File: src/rtl/alu_arbiter.sv
// alu_arbiter: shares one ArithLogicUnit between two valid/ready requesters and holds a registered result.
// Build option: define ALU_ARB_FIXED_PRIO_EN for fixed priority (requester 0 always wins); default is round-robin.
package alu_arbiter_pkg;
  typedef logic [31:0] word_t;

  typedef enum logic [3:0] {
    ALU_ADD, ALU_SUB, ALU_SLL, ALU_SLT, ALU_SLTU,
    ALU_XOR, ALU_SRL, ALU_SRA, ALU_OR, ALU_AND
  } alu_fn_t;

  typedef struct packed {
    alu_fn_t    alu_fn;
    logic [4:0] rd;
    logic [4:0] rs1;
    logic [4:0] rs2;
    word_t      imm;
  } instruction_t;

  typedef enum logic {ARB_EMPTY, ARB_FULL} arb_state_t;
endpackage

module ArithLogicUnit
  import alu_arbiter_pkg::*;
(
  input  instruction_t instr,
  input  word_t        a,
  input  word_t        b,
  output word_t        result
);
  logic [4:0] shamt;
  logic       unused_fields;

  assign shamt         = b[4:0];
  // Only alu_fn selects behaviour; the remaining instruction fields are carried but not decoded here.
  assign unused_fields = ^{instr.rd, instr.rs1, instr.rs2, instr.imm};

  always_comb begin
    result = '0;
    case (instr.alu_fn)
      ALU_ADD:  result = a + b;
      ALU_SUB:  result = a - b;
      ALU_SLL:  result = a << shamt;
      ALU_SLT:  result = {31'b0, $signed(a) < $signed(b)};
      ALU_SLTU: result = {31'b0, a < b};
      ALU_XOR:  result = a ^ b;
      ALU_SRL:  result = a >> shamt;
      ALU_SRA:  result = $unsigned($signed(a) >>> shamt);
      ALU_OR:   result = a | b;
      ALU_AND:  result = a & b;
      default:  result = '0;
    endcase
  end
endmodule

module alu_arbiter
  import alu_arbiter_pkg::*;
#(
  parameter int FIRST_PRIO = 0
) (
  input  logic       clk,
  input  logic       reset,
  input  logic [1:0] req_valid,
  output logic [1:0] req_ready,
  input  alu_fn_t    req_fn0,
  input  alu_fn_t    req_fn1,
  input  word_t      req_a0,
  input  word_t      req_a1,
  input  word_t      req_b0,
  input  word_t      req_b1,
  output logic [1:0] rsp_valid,
  input  logic [1:0] rsp_ready,
  output word_t      rsp_result,
  output logic       rsp_busy,
  output arb_state_t dbg_state
);
  // Handshakes: a transfer happens on a rising edge where valid and ready are both high.
  // req_ready depends on req_valid and rsp_ready only; rsp_valid is held until the owner's rsp_ready.
  arb_state_t   state;
  logic         owner;
  logic [1:0]   grant;
  logic         win;
  logic         can_accept;
  logic         accept;
  instruction_t alu_instr;
  word_t        alu_a;
  word_t        alu_b;
  word_t        alu_result;

`ifdef ALU_ARB_FIXED_PRIO_EN
  localparam int unused_first_prio = FIRST_PRIO;

  always_comb begin
    grant = 2'b00;
    if (req_valid[0])      grant = 2'b01;
    else if (req_valid[1]) grant = 2'b10;
  end
`else
  logic last;

  // On contention the requester not granted most recently wins.
  always_comb begin
    grant = req_valid;
    if (req_valid == 2'b11) grant = last ? 2'b01 : 2'b10;
  end
`endif

  assign win        = grant[1];
  assign can_accept = (state == ARB_EMPTY) || rsp_ready[owner];
  assign req_ready  = (reset || !can_accept) ? 2'b00 : grant;
  assign accept     = |req_ready;
  assign dbg_state  = state;

  always_comb begin
    alu_instr        = '0;
    alu_instr.alu_fn = win ? req_fn1 : req_fn0;
    alu_a            = win ? req_a1 : req_a0;
    alu_b            = win ? req_b1 : req_b0;
  end

  ArithLogicUnit u_alu (
    .instr  (alu_instr),
    .a      (alu_a),
    .b      (alu_b),
    .result (alu_result)
  );

  always_ff @(posedge clk or posedge reset) begin
    if (reset) begin
      state      <= ARB_EMPTY;
      owner      <= 1'b0;
      rsp_valid  <= 2'b00;
      rsp_busy   <= 1'b0;
      rsp_result <= '0;
`ifndef ALU_ARB_FIXED_PRIO_EN
      last       <= (FIRST_PRIO == 0);
`endif
    end else if (accept) begin
      state      <= ARB_FULL;
      owner      <= win;
      rsp_valid  <= grant;
      rsp_busy   <= 1'b1;
      rsp_result <= alu_result;
`ifndef ALU_ARB_FIXED_PRIO_EN
      last       <= win;
`endif
    end else if (state == ARB_FULL && rsp_ready[owner]) begin
      // Drain without refill: the stale result stays in rsp_result.
      state      <= ARB_EMPTY;
      rsp_valid  <= 2'b00;
      rsp_busy   <= 1'b0;
    end
  end
endmodule

File: config.mk
export PLATFORM = asap7
export DESIGN_NAME = alu_arbiter
export DESIGN_NICKNAME = d
export VERILOG_FILES = /design/src/rtl/alu_arbiter.sv
export SDC_FILE = /design/constraint.sdc
export NUM_CORES = 1
export LEC_CHECK = 0
export BUFFER_PORTS_ARGS = -buffer_cell BUFx3_ASAP7_75t_R
export CORE_MARGIN = 1
export CORE_UTILIZATION = 40
export CORNER = TC
export CTS_CLUSTER_DIAMETER = 20
export DETAILED_ROUTE_END_ITERATION = 8
export HOLD_SLACK_MARGIN = 5.0
export PLACE_DENSITY = 0.71
export SLEW_MARGIN = 25
export SYNTH_ARGS = -nofsm -noshare
export SYNTH_HDL_FRONTEND = slang
export SYNTH_SLANG_ARGS = --single-unit
export TNS_END_PERCENT = 10
File: constraint.sdc
# times in ps, capacitances in fF
create_clock -name clk -period 1215 [get_ports clk]
set_input_delay 243 -clock clk [delete_from_list [all_inputs] [get_ports clk]]
set_output_delay 243 -clock clk [all_outputs]
set_load 3 [all_outputs]
==> impl_metrics.yaml, run 1 <==
setup_path:
  crit_fanout: 92
  crit_arrival_ps: 657
  critPathKind: "in2out"
  start_kind: "primary input"
  required_ps: 972
  endpoint_kind: "output pin"
pwr:
  p_seq_frac: 0.098
  ir_worst_vdd_mv: 0.822
  clock_power_share: 0.041
  p_int_uw: 371
  leakage_nw: 185
  finalPower_uw: 763
  p_per_area_nw_per_um2: 3290
  power_switching_uw: 392
  p_comb_frac: 0.861
  p_sw_frac: 0.513
global_routing:
  grt_util_all_layers: 0.140
  grt_remaining_overflow: 0
  grt_pass1_vias: 18900
  grt_max_degree: 93
  grt_pass1_wl_um: 11300
synthesis:
  synth_top_area_frac: 0.111
  netlist_area_um2: 220
  ys_seq_elements: 37
  synth_commonest_cells: "AO21x1 (279), AND2x2 (200), OA211x2 (194)"
  synth.distinct_cells: 47
  synth_area_leader_cell: "AO21x1"
  synth_top_flop_cell: "DFFASRHQNx1"
  synth.most_common_cell: "AO21x1"
  post_synth.cell_area_avg_um2: 0.106
  yosys_warnings: 1
  synthArstFlopShare: 1.00
  yosysSeqAreaShare: 0.0636
  synth_area_leaders: "AO21x1 (11%), OA211x2 (10%), AND2x2 (7.9%)"
  synthCells: 2083
sta:
  whs_ps: 58.3
  rsz0062_at_grt: "false"
  max_freq_mhz: 1110
  finalWorstSetupSlack_ps: 315
  fin_tns_setup_ps: 0
  slew_headroom: 0.320
  fin_crit_sh: 0.741
  hold_viol_final: 0
  maxSlewViolCount: 0
  finalSetupViolCount: 0
  final.setup_skew_ps: 3.72
  period_minus_slack_ps: 900
  worst_pin_slew_ps: 218
clock_network:
  htreeDepth: 2
  clk_pin_slew_worst_paths_ps: 16
  cts_setup_buffers: 0
  cts.sink_count: 37
  cts_root_buffer: "BUFx8"
  postCtsHoldBufs: 0
  cts_tree: "built"
  clock_latency_ps: 51
  cts_resized: 0
  clk_path_buf_depth: 2
  cts_made_buffers: 5
floorplanning:
  core_um2: 544
  fp.dieArea_um2: 649
  die_w_um: 25.5
  ios: 180
  row_count: 86
  die_h_um: 25.5
  initial_core_util: 0.405
cells_and_area:
  n_fill_cell: 2750
  diodes: 0
  layout-drive-gt1-share: 0.439
  synthToLayoutAreaGrowth_pct: 5.31
  nets: 2289
drt:
  drc_errors: 0
  postRouteAntennaNets: 0
  wl_per_cell_um: 3.39
  first_iter_violations: 780
  routed_wl_um: 7860
  via_per_inst: 9.74
  vias: 22600
  first_pass_iters: 5
hold_path:
  min_path_type: "reg2reg"
place:
  place_ws_ps: 329
  place_congestion: 0.697
  port_buffers: 179
  dp_hpwl_um: 6300
job:
  drv_cap: 0
run_status:
  status: "completed"
-- logic make-up after synthesis --
logic type | after synthesis | synth area share
AOI/OAI and AO/OA | 848 | 0.444
xor gates and xnor gates | 90 | 0.0655
adders and majority gates | 57 | 0.0346
buffers and inverters | 316 | 0.0916
DFF | 37 | 0.0636
other | 1 | 0.000198
and+or+nand+nor | 734 | 0.301
-- metal layers --
layer,part of all wire,up-vias,track usage,routed length [µm]
M6,0.0015,8,0.00116,12
M7,0.0018,-,0.00164,14
M4,0.20,309,0.0698,1590
M5,0.041,20,0.0330,325
M2,0.32,11900,0.324,2500
M1,-,7767,-,-
M3,0.43,2592,0.255,3420
-- area by class of cell --
type / instances / area [µm²] / share of cell area
flip-flops and latches: 37 / 14.0 / 0.0604
repair buffers: 200 / 18.2 / 0.0784
clock buffers: 6 / 1.05 / 0.00452
clock inverters: 1 / 0.0875 / 0.000377
well taps: 172 / 5.02 / 0.0216
multi-input cells: 1729 / 186 / 0.802
inverters: 135 / 5.95 / 0.0256
tie cells: 37 / 1.62 / 0.00697
-- metrics by stage --
step	util	instances	instance area (µm²)
2_1_floorplan	-	2119	222
3_3_place_gp	0.423	2306	230
6_report	0.427	2317	232
5_1_grt	0.427	2317	232
4_1_cts	0.427	2317	232
3_5_place_dp	0.425	2310	231
-- critical path, stage by stage --
cell and delay, ps:
BUFx3 18, INVx3 30, OAI21x1 55, BUFx6f 53, BUFx6f 74, OR3x1 50, INVx1 17, BUFx3 23
-- placed cells by master (no fill, tap or decap), drive strengths merged, types with 105 or more instances in the layout --
master	Yosys	routed
AO21	283	283
BUF	181	206
AND2	201	201
OA211	194	194
INV	135	136
OR3	109	109
AND3	108	108
NAND2	105	105
-- power groups by stage --
stage	clock [mW]	combinational [mW]	sequential, mW
after floorplan	0	0.536	0.0736
after global placement	0	0.635	0.0757
after detailed placement	0	0.642	0.0759
after CTS	0.0314	0.643	0.0750
after global routing	0.0327	0.673	0.0761
final	0.0315	0.657	0.0748
-- final timing paths --
kind	startpoint	endpoint	slack, ps	cells past startpoint
worst max-delay path	req_valid[0]	req_ready[1]	315	8
worst min-delay path	rsp_result[12]	rsp_result[12]	58	1
worst max register to register	last	rsp_result[28]	456	12
worst min register to register	rsp_result[12]	rsp_result[12]	58	1
max in group asynchronous	reset	last	933	3
min in group asynchronous	reset	rsp_valid[0]	225	3
-- state kept, by name (all words and copies together) (netlist names) --
name / flops
last: 1
rsp_valid: 2
dbg_state: 1
rsp_result: 32
owner: 1
(Power assumes the default switching activity.)
==> run 2: changes to the inputs <==
ABC_AREA = 1   (was unset)
clock period = 854 ps   (was 1215 ps; I/O delays follow)
==> impl_metrics.yaml, run 2 <==
place:
  dp_hpwl_um: 6910
  port_buffers: 179
  place_area_um2: 251
  place_congestion: 0.723
  placed_cells: 2649
cells_and_area:
  largest_register_ffs: 32
  fin_util: 0.436
  fin_cells: 2657
  final_cell_mix: "NAND2x1 (485), AOI21x1 (332), OAI21x1 (322)"
  top_regs: "rsp_result (32), rsp_valid (2)"
  n_fill_cell: 2950
  synthToLayoutAreaGrowth_pct: 8.18
  layout-drive-gt1-share: 0.181
  diodes: 0
  nets: 2622
  layout_commonest_cell: "NAND2x1"
  design_area_um2: 252
  multi_input_area_um2: 199
  seq_area_um2: 14.0
  top_register: "rsp_result"
pwr:
  clock_power_share: 0.033
  power_switching_uw: 829
  p_per_area_nw_per_um2: 5240
  p_seq_frac: 0.076
  p_comb_frac: 0.891
  ir_worst_vdd_mv: 1.22
  leakage_nw: 183
  p_int_uw: 494
  p_sw_frac: 0.626
setup_path:
  path_buf_inv: 5
  worstPathCellList: "BUFx3, INVx1, OAI21x1, BUFx10, BUFx6f, NAND2x1, NAND2x2, XNOR2x2, NAND2x1, NOR2x1, AND2x2, INVx1, OAI21x1, NAND2x1, NAND2x1, NOR2x1, OAI21x1, AOI21x1"
  crit_slowest_cell: "OAI21x1"
  critPathTopFamily: "simple AND/OR/NAND/NOR gates"
  r2r-end: "rsp_result[31]"
  reg2reg_depth: 16
  cp_common_cell: "NAND2x1"
  cp_slowest_stage_delay_ps: 69
  crit_fanout: 39
  r2r_slack_ps: 240
  critical_path_depth: 18
  required_ps: 884
  r2r_start: "last"
  crit_arrival_ps: 722
  critPathKind: "in2reg"
  start_kind: "primary input"
  endpoint_kind: "register"
sta:
  fin_crit_sh: 0.810
  finalSetupViolCount: 0
  max_freq_mhz: 1450
  slew_headroom: 0.309
  final.setup_skew_ps: 1.99
  whs_ps: 62.8
  worst_pin_slew_ps: 221
  fin_tns_setup_ps: 0
  hold_viol_final: 0
  rsz0062_at_grt: "false"
  period_minus_slack_ps: 692
  maxSlewViolCount: 0
synthesis:
  synth_top_area_frac: 0.182
  synthXorXnorAreaFrac: 0.0460
  synth_adder_area_share: 0.00456
  yosysSeqAreaShare: 0.0601
  synthCells: 2317
  synth_top_flop_cell: "DFFASRHQNx1"
  synth_area_leaders: "NAND2x1 (18%), AOI21x1 (17%), OAI21x1 (16%)"
  synthArstFlopShare: 1.00
  synth_commonest_cells: "NAND2x1 (485), AOI21x1 (332), OAI21x1 (322)"
  synth_area_leader_cell: "NAND2x1"
  synth.most_common_cell: "NAND2x1"
  synthSimpleGateAreaFrac: 0.385
  synth.distinct_cells: 41
  post_synth.cell_area_avg_um2: 0.101
  ys_seq_elements: 37
  synth_comb_area_leader: "compound AO/OA/AOI/OAI gates"
  synth_compound_area_frac: 0.416
  netlist_area_um2: 233
  yosys_warnings: 1
floorplanning:
  row_count: 89
  ios: 180
  die_h_um: 26.2
  die_w_um: 26.2
  initial_core_util: 0.403
  core_um2: 579
  fp.dieArea_um2: 684
hold_path:
  hold_depth: 1
  min-delay-start: "rsp_result[3]"
  min_path_type: "reg2reg"
  worstHoldEndpoint: "rsp_result[3]"
drt:
  postRouteAntennaNets: 0
  first_iter_violations: 432
  drc_errors: 0
  via_per_inst: 8.17
  routed-wl-m4_um: 1350
  wirelength_m2_um: 2610
  vias: 21700
  first_pass_iters: 4
  m3WireLength_um: 3580
  wl_per_cell_um: 3.00
  routed_wl_um: 7960
clock_network:
  clk_pin_slew_worst_paths_ps: 18
  cts_made_buffers: 5
  cts.sink_count: 37
  cts_setup_buffers: 0
  cts_tree: "built"
  postCtsHoldBufs: 0
  clock_latency_ps: 49
  htreeDepth: 2
  clk_path_buf_depth: 2
  cts_root_buffer: "BUFx8"
  cts_resized: 0
global_routing:
  grt_pass1_vias: 18800
  grt_pass1_wl_um: 11500
  grt_remaining_overflow: 0
  grt_util_all_layers: 0.139
  grt_max_degree: 57
job:
  drv_cap: 0
run_status:
  status: "completed"
[run 2: worst reg2reg max path, stage delays in order (launching register included)]
cell         delay, ps
DFFASRHQNx1         65
OAI21x1             76
BUFx10              71
BUFx6f              61
NAND2x1             27
NAND2x2             29
XNOR2x2             60
NAND2x1             40
NOR2x1              31
AND2x2              32
INVx1               12
OAI21x1             18
AOI21x1             22
INVx1               13
NAND2x1             13
AOI21x1             15
AOI21x1             13
[run 2: cell type report]
type / instances / share of cell area
inverters: 288 / 0.0506
flip-flops and latches: 37 / 0.0556
well taps: 178 / 0.0206
clock inverters: 3 / 0.00104
tie cells: 37 / 0.00641
clock buffers: 5 / 0.00347
repair buffers: 210 / 0.0751
multi-input cells: 1899 / 0.787
[run 2: worst max path at each step]
stage | start | endpoint | slack, ps
after detailed placement | req_valid[0] | rsp_result[31] | 119
final | req_valid[0] | rsp_result[23] | 162
after global routing | req_valid[0] | rsp_result[23] | 150
after floorplan | req_valid[0] | rsp_result[14] | 223
after global placement | req_valid[0] | rsp_result[22] | 125
after CTS | req_valid[0] | rsp_result[31] | 180
[run 2: cells by family after synthesis]
kind of cell	after synthesis
AOI/OAI and AO/OA	861
other	1
adders and majority gates	7
and+or+nand+nor	964
xor gates and xnor gates	67
DFF	37
buffers and inverters	380
[run 2: per-layer routing]
metal / global-route usage / up-vias / share of wire
M6: 0 / 0 / 0.0013
M2: 0.315 / 11500 / 0.33
M7: 0 / - / 0
M5: 0.0447 / 9 / 0.052
M3: 0.262 / 2057 / 0.45
M1: - / 7870 / -
M4: 0.0574 / 227 / 0.17
[run 2: power groups by stage]
stage / logic (mW) / registers, mW / clock network [mW]
3_3_place_gp: 1.15 / 0.102 / 0
3_5_place_dp: 1.16 / 0.103 / 0
5_1_grt: 1.21 / 0.102 / 0.0455
6_report: 1.18 / 0.101 / 0.0431
4_1_cts: 1.16 / 0.101 / 0.0437
2_1_floorplan: 0.953 / 0.101 / 0
[run 2: through the flow]
step | setup WS [ps] | power (mW)
6_report | 162 | 1.32
5_1_grt | 150 | 1.36
4_1_cts | 180 | 1.31
3_5_place_dp | 119 | 1.26
3_3_place_gp | 125 | 1.25
2_1_floorplan | 223 | 1.05
==> run 3: changes to the inputs <==
PLACE_DENSITY = 0.73   (was 0.71)
clock period = 580 ps   (was 854 ps; I/O delays follow)
==> impl_metrics.yaml, run 3 (synthesis results as in run 2) <==
sta:
  maxSlewViolCount: 0
  whs_ps: 61.6
  slew_headroom: 0.543
  worst_pin_slew_ps: 146
  finalSetupViolCount: 0
  final.setup_skew_ps: 2.14
  period_minus_slack_ps: 551
  fin_tns_setup_ps: 0
  hold_viol_final: 0
  rsz0062_at_grt: "false"
  fin_crit_sh: 0.950
  max_freq_mhz: 1810
  finalWorstSetupSlack_ps: 29.0
cells_and_area:
  n_fill_cell: 2878
  top_register: "rsp_result"
  design_area_um2: 262
  final_cell_mix: "NAND2x1 (485), AOI21x1 (332), OAI21x1 (322)"
  synthToLayoutAreaGrowth_pct: 12.1
  nets: 2715
  layout_commonest_cell: "NAND2x1"
  layout-drive-gt1-share: 0.210
  largest_register_ffs: 32
  diodes: 0
  top_regs: "rsp_result (32), rsp_valid (2)"
pwr:
  p_int_uw: 778
  p_per_area_nw_per_um2: 7710
  ir_worst_vdd_mv: 1.98
  p_comb_frac: 0.895
  p_sw_frac: 0.614
  leakage_nw: 196
  p_seq_frac: 0.074
  power_switching_mw: 1.24
  clock_power_share: 0.032
global_routing:
  grt_util_all_layers: 0.140
  grt_pass1_vias: 19500
  grt_remaining_overflow: 0
  grt_pass1_wl_um: 11600
  grt_max_degree: 61
clock_network:
  cts.sink_count: 37
  postCtsHoldBufs: 0
  clock_latency_ps: 49
  cts_setup_buffers: 0
  cts_made_buffers: 5
  htreeDepth: 2
  cts_tree: "built"
  clk_path_buf_depth: 2
  clk_pin_slew_worst_paths_ps: 17
  cts_root_buffer: "BUFx8"
  cts_resized: 0
hold_path:
  min_path_type: "reg2reg"
setup_path:
  critPathKind: "in2reg"
  cp_common_cell: "NOR2x1"
  crit_slowest_cell: "BUFx10"
  cp_slowest_stage_delay_ps: 48
  crit_fanout: 32
  crit_arrival_ps: 596
  required_ps: 625
  worstPathCellList: "BUFx3, INVx1, OAI21x1, BUFx10, NAND2x1, NAND2x2, BUFx6f, NOR2x1, OAI21x1, NOR2x1, NAND2x1, NOR2x1, AO21x1, AOI21x1, NAND3x1, NOR2x1, AOI21x1"
  endpoint_kind: "register"
  start_kind: "primary input"
drt:
  postRouteAntennaNets: 0
  wl_per_cell_um: 2.92
  routed_wl_um: 8040
  via_per_inst: 8.02
  vias: 22000
  drc_errors: 0
  first_iter_violations: 413
  first_pass_iters: 4
floorplanning:
  ios: 180
  fp.dieArea_um2: 684
  initial_core_util: 0.403
  row_count: 89
  die_w_um: 26.2
  core_um2: 579
  die_h_um: 26.2
place:
  place_area_um2: 260
  dp_hpwl_um: 7090
  port_buffers: 179
  place_ws_ps: 1.96
  place_congestion: 0.710
run_status:
  status: "completed"
job:
  drv_cap: 0
run 3: layer usage:
| metal | track usage | vias to the layer above | wire length (µm) |
|---|---|---|---|
| M1 | - | 8056 | - |
| M2 | 0.304 | 11700 | 2510 |
| M3 | 0.265 | 2049 | 3600 |
| M4 | 0.0728 | 204 | 1520 |
| M5 | 0.0449 | 4 | 405 |
| M6 | 0 | 0 | 3 |
| M7 | 0 | - | 0 |
run 3: worst paths after layout:
| kind | start | end | slack [ps] | cells after the start |
|---|---|---|---|---|
| max | req_valid[0] | rsp_result[14] | 29 | 17 |
| min | rsp_result[1] | rsp_result[1] | 62 | 1 |
| max reg2reg | last | rsp_result[14] | 51 | 15 |
| min reg2reg | rsp_result[1] | rsp_result[1] | 62 | 1 |
| max in group asynchronous | reset | last | 409 | 3 |
| min in group asynchronous | reset | rsp_result[10] | 111 | 3 |
run 3: worst max-delay path, delay by kind of cell:
kind,cells,cell delay [ps]
AOI/OAI and AO/OA,5,131
buffers and inverters,4,105
and+or+nand+nor,8,207
run 3: through the flow:
stage | instances | power (mW) | util
finish | 2750 | 2.02 | 0.452
global route | 2750 | 2.07 | 0.452
CTS | 2750 | 1.99 | 0.452
detailed placement | 2742 | 1.93 | 0.450
global placement | 2742 | 1.91 | 0.450
floorplan | 2353 | 1.55 | -
run 3: power by group through the flow:
stage | Sequential, mW | Clock [mW] | Combinational [mW]
2_1_floorplan | 0.149 | 0 | 1.40
3_3_place_gp | 0.151 | 0 | 1.76
3_5_place_dp | 0.151 | 0 | 1.77
4_1_cts | 0.149 | 0.0641 | 1.78
5_1_grt | 0.151 | 0.0665 | 1.86
6_report | 0.148 | 0.0638 | 1.80
run 3: area by class of cell:
cell class | instances | area (µm²) | share of cell area
Inverter | 288 | 12.8 | 0.0488
Tie cell | 37 | 1.62 | 0.00619
Tap cell | 178 | 5.19 | 0.0198
Timing Repair Buffer | 303 | 28.0 | 0.107
Clock inverter | 3 | 0.262 | 0.00100
Sequential cell | 37 | 14.0 | 0.0536
Clock buffer | 5 | 0.875 | 0.00335
Multi-Input combinational cell | 1899 | 199 | 0.760
